[src/rtl/ipd_dac_pkg.sv]
// Shared widths, DAC frame header, serializer state encoding and the
// scale/saturate helper for the I-PD actuator path.
package ipd_dac_pkg;

  localparam int FRAME_W = 16;
  localparam int DAC_W   = 12;
  localparam int SUMA_W  = 22;

  // A/B=0 (channel A), BUF=0, GA_n=1 (1x gain), SHDN_n=1 (active)
  localparam logic [3:0] DAC_HDR = 4'b0011;

  typedef enum logic [1:0] {
    ST_IDLE,
    ST_SETUP,
    ST_SHIFT,
    ST_HOLD
  } ser_state_t;

  // Returns {sat, code}: negative values clamp to 0, values above the
  // 12-bit range clamp to full scale.
  function automatic logic [DAC_W:0] sat_code(input logic [SUMA_W-1:0] v);
    if (v[SUMA_W-1])
      return {1'b1, {DAC_W{1'b0}}};
    else if (|v[SUMA_W-2:DAC_W])
      return {1'b1, {DAC_W{1'b1}}};
    else
      return {1'b0, v[DAC_W-1:0]};
  endfunction

endpackage

[src/rtl/ipd_dac_tx_spi.sv]
// SPI serializer for an MCP4921-class DAC: shift register, sclk divider and
// frame sequencing FSM behind a start/code/busy handshake.
//
//   state    | meaning
//   ---------+------------------------------------------------------------
//   ST_IDLE  | cs_n high, waiting for start
//   ST_SETUP | cs_n low, MSB on mosi, waiting before the first sclk rise
//   ST_SHIFT | sclk toggling; mosi advances on each falling edge
//   ST_HOLD  | cs_n high again (DAC latches), busy held before idle
module spi_dac_ser
  import ipd_dac_pkg::*;
#(
  parameter int DIV_SCLK = 2
) (
  input  logic             clk,
  input  logic             rst,
  input  logic             i_start,
  input  logic [DAC_W-1:0] i_code,
  output logic             o_busy,
  output logic             o_cs_n,
  output logic             o_sclk,
  output logic             o_mosi
);

  localparam int DIV_W = $clog2(2*DIV_SCLK + 1);

  ser_state_t         r_state;
  logic [FRAME_W-1:0] r_sr;
  logic [DIV_W-1:0]   r_div;
  logic [3:0]         r_bit;
  logic [FRAME_W-1:0] w_frame;

  assign w_frame = {DAC_HDR, i_code};

  always_ff @(posedge clk) begin
    if (rst) begin
      r_state <= ST_IDLE;
      r_sr    <= '0;
      r_div   <= '0;
      r_bit   <= '0;
      o_busy  <= 1'b0;
      o_cs_n  <= 1'b1;
      o_sclk  <= 1'b0;
      o_mosi  <= 1'b0;
    end else begin
      case (r_state)
        ST_IDLE: begin
          if (i_start) begin
            r_sr    <= w_frame;
            o_mosi  <= w_frame[FRAME_W-1];
            o_cs_n  <= 1'b0;
            o_busy  <= 1'b1;
            r_div   <= DIV_W'(DIV_SCLK - 1);
            r_bit   <= 4'd15;
            r_state <= ST_SETUP;
          end
        end
        ST_SETUP: begin
          if (r_div == '0) begin
            o_sclk  <= 1'b1;
            r_div   <= DIV_W'(DIV_SCLK - 1);
            r_state <= ST_SHIFT;
          end else begin
            r_div <= r_div - DIV_W'(1);
          end
        end
        ST_SHIFT: begin
          if (r_div == '0) begin
            r_div <= DIV_W'(DIV_SCLK - 1);
            if (o_sclk) begin
              o_sclk <= 1'b0;
              // r_bit counts falling edges still to come; zero means this is the 16th
              if (r_bit == 4'd0) begin
                o_cs_n  <= 1'b1;
                o_mosi  <= 1'b0;
                r_div   <= DIV_W'(2*DIV_SCLK - 1);
                r_state <= ST_HOLD;
              end else begin
                r_bit  <= r_bit - 4'd1;
                r_sr   <= {r_sr[FRAME_W-2:0], 1'b0};
                o_mosi <= r_sr[FRAME_W-2];
              end
            end else begin
              o_sclk <= 1'b1;
            end
          end else begin
            r_div <= r_div - DIV_W'(1);
          end
        end
        ST_HOLD: begin
          if (r_div == '0) begin
            o_busy  <= 1'b0;
            r_state <= ST_IDLE;
          end else begin
            r_div <= r_div - DIV_W'(1);
          end
        end
        default: r_state <= ST_IDLE;
      endcase
    end
  end

endmodule

[src/rtl/ipd_dac_tx.sv]
// Sample strobe generator, latency-aligned capture of the controller output,
// scale/saturate to a 12-bit DAC code, and hand-off to the SPI serializer.
module ipd_dac_tx
  import ipd_dac_pkg::*;
#(
  parameter int PERIODO  = 100,
  parameter int LATENCIA = 16,
  parameter int SHIFT    = 8,
  parameter int DIV_SCLK = 2
) (
  input  logic              clk,
  input  logic              rst,
  input  logic              en,
  output logic              listo,
  input  logic [SUMA_W-1:0] suma,
  output logic [DAC_W-1:0]  dato_dac,
  output logic              sat,
  output logic              busy,
  output logic              overrun,
  output logic              cs_n,
  output logic              sclk,
  output logic              mosi
);

  // A whole frame plus capture latency must fit inside one sample period
  if (PERIODO <= LATENCIA + 4 + 34*DIV_SCLK) begin : g_bad_periodo
    $error("ipd_dac_tx: PERIODO too small for LATENCIA and DIV_SCLK");
  end

  localparam int CNT_W = $clog2(PERIODO);
  localparam int LAT_W = $clog2(LATENCIA + 2);

  logic [CNT_W-1:0]         r_cnt;
  logic [LAT_W-1:0]         r_lat;
  logic                     w_strobe;
  logic                     w_capture;
  logic signed [SUMA_W-1:0] w_scaled;
  logic [DAC_W:0]           w_sat_code;

  assign w_strobe   = en && (r_cnt == '0);
  assign w_capture  = (r_lat == LAT_W'(1));
  assign w_scaled   = $signed(suma) >>> SHIFT;
  assign w_sat_code = sat_code(w_scaled);

  always_ff @(posedge clk) begin
    if (rst) begin
      r_cnt    <= '0;
      r_lat    <= '0;
      listo    <= 1'b0;
      dato_dac <= '0;
      sat      <= 1'b0;
      overrun  <= 1'b0;
    end else begin
      if (!en) begin
        r_cnt <= '0;
        listo <= 1'b0;
      end else if (w_strobe) begin
        r_cnt <= CNT_W'(1);
        listo <= 1'b1;
      end else begin
        listo <= 1'b0;
        r_cnt <= (r_cnt == CNT_W'(PERIODO - 1)) ? '0 : r_cnt + CNT_W'(1);
      end

      // Armed capture keeps running even if en drops afterwards
      if (w_strobe)
        r_lat <= LAT_W'(LATENCIA + 1);
      else if (r_lat != '0)
        r_lat <= r_lat - LAT_W'(1);

      if (w_capture) begin
        sat      <= w_sat_code[DAC_W];
        dato_dac <= w_sat_code[DAC_W-1:0];
        if (busy)
          overrun <= 1'b1;
      end
    end
  end

  spi_dac_ser #(
    .DIV_SCLK(DIV_SCLK)
  ) u_ser (
    .clk    (clk),
    .rst    (rst),
    .i_start(w_capture),
    .i_code (w_sat_code[DAC_W-1:0]),
    .o_busy (busy),
    .o_cs_n (cs_n),
    .o_sclk (sclk),
    .o_mosi (mosi)
  );

endmodule

[config.mk]
export PLATFORM = asap7
export DESIGN_NAME = ipd_dac_tx
export DESIGN_NICKNAME = d
export VERILOG_FILES = /design/src/rtl/ipd_dac_pkg.sv /design/src/rtl/ipd_dac_tx_spi.sv /design/src/rtl/ipd_dac_tx.sv
export SDC_FILE = /design/constraint.sdc
export NUM_CORES = 1
export LEC_CHECK = 0
export ABC_CLOCK_PERIOD_IN_PS = 350
export BUFFER_PORTS_ARGS = -buffer_cell BUFx2_ASAP7_75t_R
export CELL_PAD_IN_SITES_DETAIL_PLACEMENT = 1
export CELL_PAD_IN_SITES_GLOBAL_PLACEMENT = 1
export CORE_UTILIZATION = 35
export CORNER = TC
export CTS_BUF_LIST = BUFx8_ASAP7_75t_R
export DETAILED_ROUTE_END_ITERATION = 7
export HOLD_SLACK_MARGIN = 10.0
export PLACE_DENSITY = 0.76
export SETUP_SLACK_MARGIN = 50.0
export SYNTH_ARGS = -nofsm -noshare
export SYNTH_HDL_FRONTEND = slang
export SYNTH_SLANG_ARGS = --single-unit
[constraint.sdc]
# times in ps, capacitances in fF
create_clock -name clk -period 350 [get_ports clk]
set_input_delay 52.5 -clock clk [delete_from_list [all_inputs] [get_ports clk]]
set_output_delay 52.5 -clock clk [all_outputs]
set_load 0.5 [all_outputs]
==> run_results.csv, run 1 <==
group,metric,value,unit
status,status,"complete, no violations",
synth,syn-num-nets,327,
synth,ys_types,29,
synth,yosys_warnings,1,
cts,clk_latency,51,ps
pwr,vdd_drop_max,2.78,mV
timing,setup_viol,0,
synth,syn_avg_cell_area,0.131,um^2
critical_path,timing.rr.end,"u_ser.r_bit[2]$_SDFFE_PP0P_",
min_path,hold_path_class,"primary input to flip-flop",
cells_and_area,fin_area,45.0,um^2
timing,hold_slack,22.4,ps
cts,clk_pin_slew_worst_paths,20,ps
timing,rsz0062_at_grt,"false",
min_path,hold_end,"listo$_SDFF_PP0_",
floorplanning,rows,39,
synth,yosysSeqAreaShare,0.406,
synth,yosysTopAreaCellShare,0.406,
route,drt-vias-per-instance,6.55,
critical_path,worstSetupEndpointType,"flip-flop",
critical_path,critPathRequiredTime,395,ps
synth,ys_ff_latch,55,
route,routed_wl,753,um
floorplanning,die_w,12.6,um
synth,synth_area_leaders,"DFFHQNx1 41%, AND3x1 6.0%, OA211x2 5.6%",
cts,clock-sinks,55,
timing,slew_viol_final,0,
cells_and_area,drive_above_1_share,0.334,
floorplanning,coreArea,111,um^2
critical_path,critPathLaunchType,"flip-flop",
synth,synth_ff_type,"DFFHQNx1",
critical_path,r2r-start,"u_ser.r_bit[0]$_SDFFE_PP0P_",
global_routing,grtUsageTotal,0.0593,
synth,async_reset_ff_frac,0,
floorplanning,die-area,159,um^2
floorplanning,die_height,12.6,um
placed_design,gp_congestion,0.560,
cts,cts_buffers,5,
placed_design,placed_cell_area,43.5,um^2
placed_design,io_buffers,35,
critical_path,crit_type,"flip-flop to flip-flop",
floorplanning,ios,44,
pwr,power_density,10500,nW/um^2
synth,postSynthCellCount,302,
timing,relSlewSlack,0.535,
critical_path,critPathArrivalTime,332,ps
synth,syn_area,39.5,um^2
timing,finalCriticalPeriod,287,ps
cells_and_area,seq_area,16.0,um^2
timing,finalCritPeriodShare,0.821,
route,num_vias,2707,
cts,cts_tree,"done",
route,dr_wl_m3,352,um
cells_and_area,fin_util,0.404,
critical_path,r2r_cells,4,
timing,hold_viol,0,
timing,worst_pin_slew,149,ps
cts,htreeDepth,2,
min_path,worstHoldStart,"en",
global_routing,grt_max_degree,26,
cells_and_area,insertedDiodeCount,0,
global_routing,grt_pass1_wl,1270,um
global_routing,grt.overflow.total,0,
job,maxCapViolations,0,
pwr,p_leak,0.0376,uW
cts,hold_buffers,0,
timing,fin_worst_skew,3.25,ps
critical_path,crit_fanout,16,
cts,root_buffer,"BUFx8",
timing,fmax,3480,MHz
route,routedWlPerCell,1.82,um
route,dr_wl_m4,47,um
cells_and_area,fillCellCount,686,
route,drt-m2-wl,332,um
cells_and_area,multiInputGateArea,20.7,um^2
global_routing,grt_pass1_vias,2748,
cells_and_area,area_growth,13.9,%
critical_path,reg2reg_slack,63,ps
route,drtIter0Drc,42,
timing,setup_tns,0,ps
synth,synth_largest_area_cell,"DFFHQNx1",
cells_and_area,nNetsFinal,359,
synth,yosysMostFrequentCell,"DFFHQNx1",
placed_design,dp_hpwl,542,um
cts,cts.path.max_buffers,2,
route,antenna_left,0,
route,dr.pass1.iters,3,
route,drc_errors,0,
min_path,hold_depth,2,
synth,synthTopCellsByCount,"55 x DFFHQNx1, 33 x INVx1, 27 x AND3x1",
floorplanning,initial_core_util,0.355,
[where the power goes]
group | switching (uW) | internal (uW)
clock | 61.1 | 60.4
sequential | 14.8 | 217
combinational | 62.2 | 57.2
[layout by cell type, fill, tap and decap left out, drive strengths merged]
| cell type | n |
|---|---|
| OA211 | 19 |
| XOR2 | 2 |
| NAND2 | 25 |
| AO21 | 14 |
| AND3 | 27 |
| AOI21 | 4 |
| AOI211 | 12 |
| OAI21 | 13 |
| OR2 | 2 |
| NAND3 | 2 |
| OR4 | 2 |
| AND5 | 3 |
| AO32 | 5 |
| OA21 | 20 |
| INV | 36 |
| AOI221 | 3 |
| AND2 | 13 |
| OR5 | 3 |
| NOR2 | 9 |
| AND4 | 2 |
| DFFHQN | 55 |
| OR3 | 15 |
| BUF | 49 |
[cell families after synthesis]
| family | Yosys count | share of synthesized area |
|---|---|---|
| buffers and inverters | 52 | 0.0741 |
| DFF | 55 | 0.406 |
| xor gates and xnor gates | 2 | 0.00812 |
| AOI/OAI and AO/OA | 90 | 0.272 |
| and+or+nand+nor | 103 | 0.240 |
[routing by layer]
metal | GRT usage | up-vias | part of all wire
M7 | 0 | - | 0
M6 | 0 | 0 | 0
M5 | 0.0178 | 0 | 0.027
M4 | 0.0192 | 23 | 0.062
M3 | 0.112 | 83 | 0.47
M2 | 0.141 | 1478 | 0.44
M1 | - | 1123 | -
[worst max-delay path: stages (launching register included)]
cell and delay [ps]:
DFFHQNx1 71, AND4x2 36, OR5x2 85, OR5x1 53, OA211x2 36
[area by class of cell]
cell class	instances	area share
multi-input combinational	195	0.460
clock inverter	2	0.00292
inverter	34	0.0337
clock buffer	6	0.0233
sequential	55	0.356
timing repair buffer	43	0.0735
tap	78	0.0505
[how the worst max path moves through the flow]
stage,slack [ps],endpoint,start,cells past startpoint
6_report,63,u_ser.r_bit[2]$_SDFFE_PP0P_,u_ser.r_bit[0]$_SDFFE_PP0P_,4
5_1_grt,55,u_ser.r_sr[0]$_SDFFE_PP0P_,r_lat[3]$_SDFFE_PP0P_,4
4_1_cts,59,u_ser.r_bit[1]$_SDFFE_PP0P_,u_ser.r_bit[0]$_SDFFE_PP0P_,4
3_5_place_dp,56,u_ser.r_bit[1]$_SDFFE_PP0P_,u_ser.r_bit[0]$_SDFFE_PP0P_,4
3_3_place_gp,58,u_ser.r_bit[1]$_SDFFE_PP0P_,u_ser.r_bit[0]$_SDFFE_PP0P_,4
2_1_floorplan,94,u_ser.r_bit[1]$_SDFFE_PP0P_,u_ser.r_bit[0]$_SDFFE_PP0P_,5
[stage by stage]
step	power, uW	worst slack, ps	cells
2_1_floorplan	335	94.4	302
3_3_place_gp	355	58.3	403
3_5_place_dp	357	56.3	403
4_1_cts	474	58.6	411
5_1_grt	490	54.6	413
6_report	473	62.8	413
[repair_timing]
action,4_1_cts,5_1_grt
resized for setup,0,1
setup buffers,0,2
endpoints found under the setup margin,0,1
[state kept, by name, indices dropped and copies added, names as in the netlist, 2 cells and up]
name           cells
u_ser.r_div        3
r_cnt              7
u_ser.r_sr        15
u_ser.r_state      2
r_lat              5
dato_dac          12
u_ser.r_bit        4
(Power assumes the default switching activity.)
==> run 2: changes to the inputs <==
Settings changed: ABC_AREA from default to 1, ABC_CLOCK_PERIOD_IN_PS 350 to 270, PLACE_DENSITY 0.76 to 0.75.
Clock period 350 ps to 270 ps, I/O delays scaled along.
==> run 2 against run 1 <==
- clock skew decreased by 0.098 ps
- critical path type unchanged
- global-route usage increased by 0.33 points
- combinational power increased to 4.5 times the previous value
- clock power increased by 30%
- highest routed layer unchanged
==> run_results.csv, run 2 <==
group,metric,value,unit
timing,setup_viol,0,
global_routing,grt_pass1_wl,1470,um
cts,clk_pin_slew_worst_paths,20,ps
synth,synth_largest_area_cell,"DFFHQNx1",
cells_and_area,area_growth,22.3,%
status,status,"complete, no violations",
global_routing,grtUsageTotal,0.0626,
synth,postSynthCellCount,360,
min_path,hold_depth,3,
global_routing,m3_usage,0.134,
timing,fin_worst_skew,3.15,ps
synth,synth_area_leaders,"DFFHQNx1 35%, AOI21x1 9.7%, OAI21x1 9.7%",
cells_and_area,top_register,"u_ser.r_sr",
critical_path,crit_type,"flip-flop to flip-flop",
floorplanning,rows,41,
cells_and_area,layout_commonest_cell,"INVx1",
pwr,vdd_drop_max,4.32,mV
placed_design,io_buffers,35,
cells_and_area,drive_above_1_share,0.330,
timing,relSlewSlack,0.738,
cts,htreeDepth,2,
critical_path,crit_start,"r_lat[4]$_SDFFE_PP0P_",
synth,yosysMostFrequentCell,"INVx1",
timing,slew_viol_final,0,
timing,fmax,4010,MHz
synth,yosysTopAreaCellShare,0.352,
critical_path,r2r_cells,9,
route,drt-vias-per-instance,6.13,
timing,worst_pin_slew,83.9,ps
timing,hold_slack,18.0,ps
cells_and_area,fin_area,55.8,um^2
global_routing,busiest_layer,"M2",
route,routedWlPerCell,1.79,um
global_routing,grtUsagem4,0.0163,
cells_and_area,insertedDiodeCount,0,
timing,rsz0062_at_grt,"true",
global_routing,grt_max_degree,37,
critical_path,crit_buf_inv,3,
critical_path,worstSetupEndpointType,"flip-flop",
global_routing,grt.overflow.total,0,
critical_path,reg2reg_slack,21,ps
cts,cts.path.max_buffers,2,
critical_path,critPathLaunchType,"flip-flop",
cells_and_area,reg_top3,"u_ser.r_sr (15), dato_dac (12), r_cnt (7)",
synth,syn_avg_cell_area,0.127,um^2
critical_path,cpPeakStageDelay,63,ps
synth,syn-num-nets,385,
cells_and_area,fillCellCount,797,
placed_design,gp_congestion,0.540,
route,routed_wl,910,um
synth,synth_ff_type,"DFFHQNx1",
critical_path,critPathRequiredTime,314,ps
route,num_vias,3118,
cells_and_area,mostFrequentLayoutCells,"55 x INVx1, 54 x DFFHQNx1, 38 x OAI21x1, 38 x AOI21x1, 36 x BUFx2",
cts,root_buffer,"BUFx8",
pwr,power_density,18900,nW/um^2
critical_path,path_depth,9,
pwr,p_leak,0.0502,uW
global_routing,use_m2,0.138,
cts,cts_tree,"done",
synth,ys_types,28,
route,drc_errors,0,
floorplanning,die_height,13.4,um
placed_design,dp_hpwl,630,um
min_path,hold_end,"dato_dac[2]$_SDFFE_PP0P_",
min_path,worstHoldStart,"suma[10]",
min_path,hold_path_class,"primary input to flip-flop",
floorplanning,initial_core_util,0.363,
synth,syn_area,45.6,um^2
global_routing,grt_pass1_vias,3163,
cts,cts_buffers,5,
floorplanning,ios,44,
critical_path,path_cells,"NAND2x2, NOR2x2, AOI21x1, BUFx3, NOR3x2, BUFx6f, NAND2x2, BUFx3, AOI21x1",
critical_path,crit_fanout,4,
timing,finalCriticalPeriod,249,ps
floorplanning,die-area,180,um^2
cells_and_area,fin_util,0.444,
floorplanning,coreArea,126,um^2
critical_path,crit_family,"buffers and inverters",
cells_and_area,nNetsFinal,451,
critical_path,r2r-start,"r_lat[4]$_SDFFE_PP0P_",
synth,ys_ff_latch,55,
synth,yosysSeqAreaShare,0.352,
critical_path,slowest_stage,"DFFHQNx1",
synth,synthTopCellsByCount,"58 x INVx1, 55 x DFFHQNx1, 38 x AOI21x1, 38 x OAI21x1, 28 x AO21x1",
timing,hold_viol,0,
job,maxCapViolations,0,
route,dr.pass1.iters,2,
cts,clock-sinks,55,
floorplanning,die_w,13.4,um
critical_path,timing.rr.end,"u_ser.r_state[0]$_SDFFE_PP0P_",
cells_and_area,largest_reg_flops,15,
placed_design,placed_cell_area,50.3,um^2
route,antenna_left,0,
timing,finalCritPeriodShare,0.923,
synth,async_reset_ff_frac,0,
route,drtIter0Drc,32,
synth,yosys_warnings,1,
critical_path,critPathArrivalTime,293,ps
cts,clk_latency,50,ps
[run 2: cell count changes after synthesis, sizes merged, moves of 9 or more]
cell and delta:
AO21 +14, AOI211 -11, OA21 -16, NAND3 +18, OAI21 +25, AND3 -20, INV +28, OA211 -15
AOI21 +34, OR3 -9, NOR2 +21
[run 2: cell type report]
type                            count  area (um^2)  share of cell area
Sequential cell                    55         16.1               0.288
Timing Repair inverter              2        0.175             0.00314
Inverter                           62         3.08              0.0552
Clock buffer                        6         1.05              0.0188
Tap cell                           82         2.39              0.0429
Clock inverter                      2        0.131             0.00235
Timing Repair Buffer               75         7.12               0.128
Multi-Input combinational cell    225         25.8               0.462
[run 2: how the worst max path moves through the flow]
| stage | slack, ps | to |
|---|---|---|
| 2_1_floorplan | 14 | u_ser.o_cs_n$_SDFFE_PP1P_ |
| 3_3_place_gp | 2 | u_ser.o_mosi$_SDFFE_PP0P_ |
| 3_5_place_dp | -3 | u_ser.r_sr[14]$_SDFFE_PP0P_ |
| 4_1_cts | 21 | u_ser.r_sr[12]$_SDFFE_PP0P_ |
| 5_1_grt | 10 | u_ser.r_state[0]$_SDFFE_PP0P_ |
| 6_report | 21 | u_ser.r_state[0]$_SDFFE_PP0P_ |
[run 2: metal layers]
layer / routed length, um / part of all wire
M4: 40 / 0.044
M7: 0 / 0
M3: 464 / 0.51
M2: 376 / 0.41
M5: 29 / 0.032
M6: 0 / 0
[run 2: cell families (layout without fill, tap and decap cells)]
group           count (synthesis)  after routing  share of synthesized area
buf+inv                        80            147                      0.101
xor+xnor                        3              3                     0.0105
compound gates                113            113                      0.271
simple gates                  109            109                      0.266
flops                          55             55                      0.352
[run 2: worst reg2reg max path, stage by stage, from the launching register on]
cell and delay, ps:
DFFHQNx1 63, NAND2x2 23, NOR2x2 16, AOI21x1 27
BUFx3 29, NOR3x2 19, BUFx6f 24, NAND2x2 13
BUFx3 21, AOI21x1 9
[run 2: power breakdown]
group | internal [uW] | switching, uW
clock network | 78.4 | 80.6
registers | 324 | 32.3
logic | 228 | 309
[run 2: metrics by stage]
| step | setup WS (ps) | TNS (ps) | total power (uW) | std cells |
|---|---|---|---|---|
| 6_report | 20.9 | 0 | 1050 | 509 |
| 5_1_grt | 9.89 | 0 | 1090 | 509 |
| 4_1_cts | 20.8 | 0 | 1000 | 497 |
| 3_5_place_dp | -3.47 | -7.05 | 791 | 471 |
| 3_3_place_gp | 1.61 | 0 | 784 | 471 |
| 2_1_floorplan | 14.0 | 0 | 740 | 360 |
[run 2: what timing repair did]
item	4_1_cts	5_1_grt
hold buffers	1	0
cloned	1	4
setup buffers	16	8
pin swaps	14	20
resized for setup	18	21
hold endpoints to repair	1	0
endpoints found under the setup margin	42	42
==> run 3: changes to the inputs <==
Settings changed: CORE_UTILIZATION 35 to 47, PLACE_DENSITY 0.75 to 0.93.
==> run 3 against run 2 <==
- clock power hardly changed
- first-iteration DRC count is 6.3% higher
- register-to-register slack worse by 12 ps
- highest routed layer unchanged
==> run_results.csv, run 3 (same netlist as run 2, synthesis figures left out) <==
group,metric,value,unit
status,status,"complete, no violations",
placed_design,pre_cts_ws,-3.05,ps
floorplanning,die_w,11.9,um
route,drc_errors,0,
pwr,vdd_drop_max,5.50,mV
placed_design,io_buffers,35,
route,routed_wl,1170,um
cells_and_area,reg_top3,"u_ser.r_sr (15), dato_dac (12), r_cnt (7)",
timing,finalCriticalPeriod,262,ps
cts,cts_buffers,5,
critical_path,crit_type,"flip-flop to flip-flop",
cts,clk_pin_slew_worst_paths,22,ps
global_routing,use_m2,0.190,
route,routedWlPerCell,2.28,um
min_path,hold_path_class,"primary input to flip-flop",
floorplanning,initial_core_util,0.480,
critical_path,critPathArrivalTime,298,ps
cells_and_area,insertedDiodeCount,0,
global_routing,grt_pass1_vias,3311,
placed_design,gp_congestion,0.523,
global_routing,grtUsageTotal,0.0936,
critical_path,critPathLaunchType,"flip-flop",
timing,setup_ws,8.41,ps
timing,fin_worst_skew,3.59,ps
job,maxCapViolations,0,
global_routing,grt_max_degree,37,
cells_and_area,top_register,"u_ser.r_sr",
timing,rsz0062_at_grt,"true",
timing,fmax,3820,MHz
timing,hold_slack,15.0,ps
timing,worst_pin_slew,91.7,ps
cells_and_area,largest_reg_flops,15,
placed_design,dp.cells,466,
global_routing,busiest_layer,"M3",
timing,slew_viol_final,0,
critical_path,critPathRequiredTime,307,ps
cells_and_area,fillCellCount,677,
route,drt-vias-per-instance,6.65,
placed_design,placed_cell_area,50.5,um^2
cts,clock-sinks,55,
cells_and_area,area_growth,24.1,%
cells_and_area,fin_area,56.6,um^2
cts,clk_latency,52,ps
pwr,p_leak,0.0517,uW
global_routing,grt.overflow.total,0,
cts,root_buffer,"BUFx8",
global_routing,grtUsagem4,0.0198,
cells_and_area,seq_area,16.1,um^2
route,antenna_left,0,
placed_design,dp_hpwl,635,um
floorplanning,rows,36,
floorplanning,coreArea,95.0,um^2
cts,cts_tree,"done",
cells_and_area,drive_above_1_share,0.351,
cells_and_area,nNetsFinal,463,
cts,cts.path.max_buffers,2,
route,dr.pass1.iters,3,
floorplanning,die-area,140,um^2
timing,finalCritPeriodShare,0.969,
floorplanning,die_height,11.9,um
route,num_vias,3400,
timing,setup_tns,0,ps
cells_and_area,mostFrequentLayoutCells,"54 x INVx1, 54 x DFFHQNx1, 38 x OAI21x1, 38 x AOI21x1, 36 x BUFx2",
global_routing,m3_usage,0.215,
timing,hold_viol,0,
pwr,power_density,19000,nW/um^2
floorplanning,ios,44,
critical_path,crit_fanout,5,
cts,htreeDepth,2,
route,drtIter0Drc,34,
cells_and_area,multiInputGateArea,25.9,um^2
global_routing,grt_pass1_wl,1640,um
timing,setup_viol,0,
critical_path,worstSetupEndpointType,"flip-flop",
cells_and_area,instances_no_fill,511,
timing,relSlewSlack,0.713,
run 3: cell types whose count changed in the layout (fill, tap and decap cells not counted), sizes merged:
cell / before / now
BUF: 81 / 91
INV: 66 / 68
run 3: final timing paths:
check	from	to	slack (ps)	depth (start not counted)
worst max-delay path	r_lat[3]$_SDFFE_PP0P_	u_ser.r_sr[6]$_SDFFE_PP0P_	8	9
worst min-delay path	suma[10]	dato_dac[2]$_SDFFE_PP0P_	15	3
worst max register to register	r_lat[3]$_SDFFE_PP0P_	u_ser.r_sr[6]$_SDFFE_PP0P_	8	9
worst min register to register	dato_dac[3]$_SDFFE_PP0P_	dato_dac[3]$_SDFFE_PP0P_	53	1
run 3: report_power, final:
| part | switching, uW | internal (uW) |
|---|---|---|
| registers | 33.6 | 324 |
| clock network | 91.4 | 70.2 |
| logic | 328 | 230 |
run 3: layout make-up:
| cell class | instances | share of cell area |
|---|---|---|
| multi-input cells | 225 | 0.457 |
| flip-flops and latches | 55 | 0.284 |
| repair inverters | 3 | 0.00464 |
| well taps | 72 | 0.0371 |
| inverters | 62 | 0.0551 |
| clock buffers | 5 | 0.0155 |
| repair buffers | 86 | 0.142 |
| clock inverters | 3 | 0.00515 |
run 3: repair_timing:
item                                    CTS  global route
resized for setup                        34            11
endpoints found under the hold margin     1             0
pin swaps                                18             9
hold buffers                              1             0
gates cloned                              3             3
endpoints found under the setup margin   46            46
setup buffers                            16            14
run 3: routing by layer:
layer	vias to the layer above	routed length (um)
M4	45	75
M1	1313	-
M2	1868	391
M5	0	50
M6	0	0
M7	-	0
M3	174	649
run 3: critical path, cell delays in order (launching register included):
cell      delay, ps
DFFHQNx1         66
NAND2x2          22
NOR2x2           15
AOI21x1          19
BUFx3            26
NOR2x2           15
NAND2x2          23
BUFx6f           26
OAI21x1          13
AOI21x1          15
run 3: stage by stage:
stage           util  power, uW
2_1_floorplan      -        740
3_3_place_gp   0.531        801
3_5_place_dp   0.531        810
4_1_cts        0.573       1040
5_1_grt        0.596       1100
6_report       0.596       1080
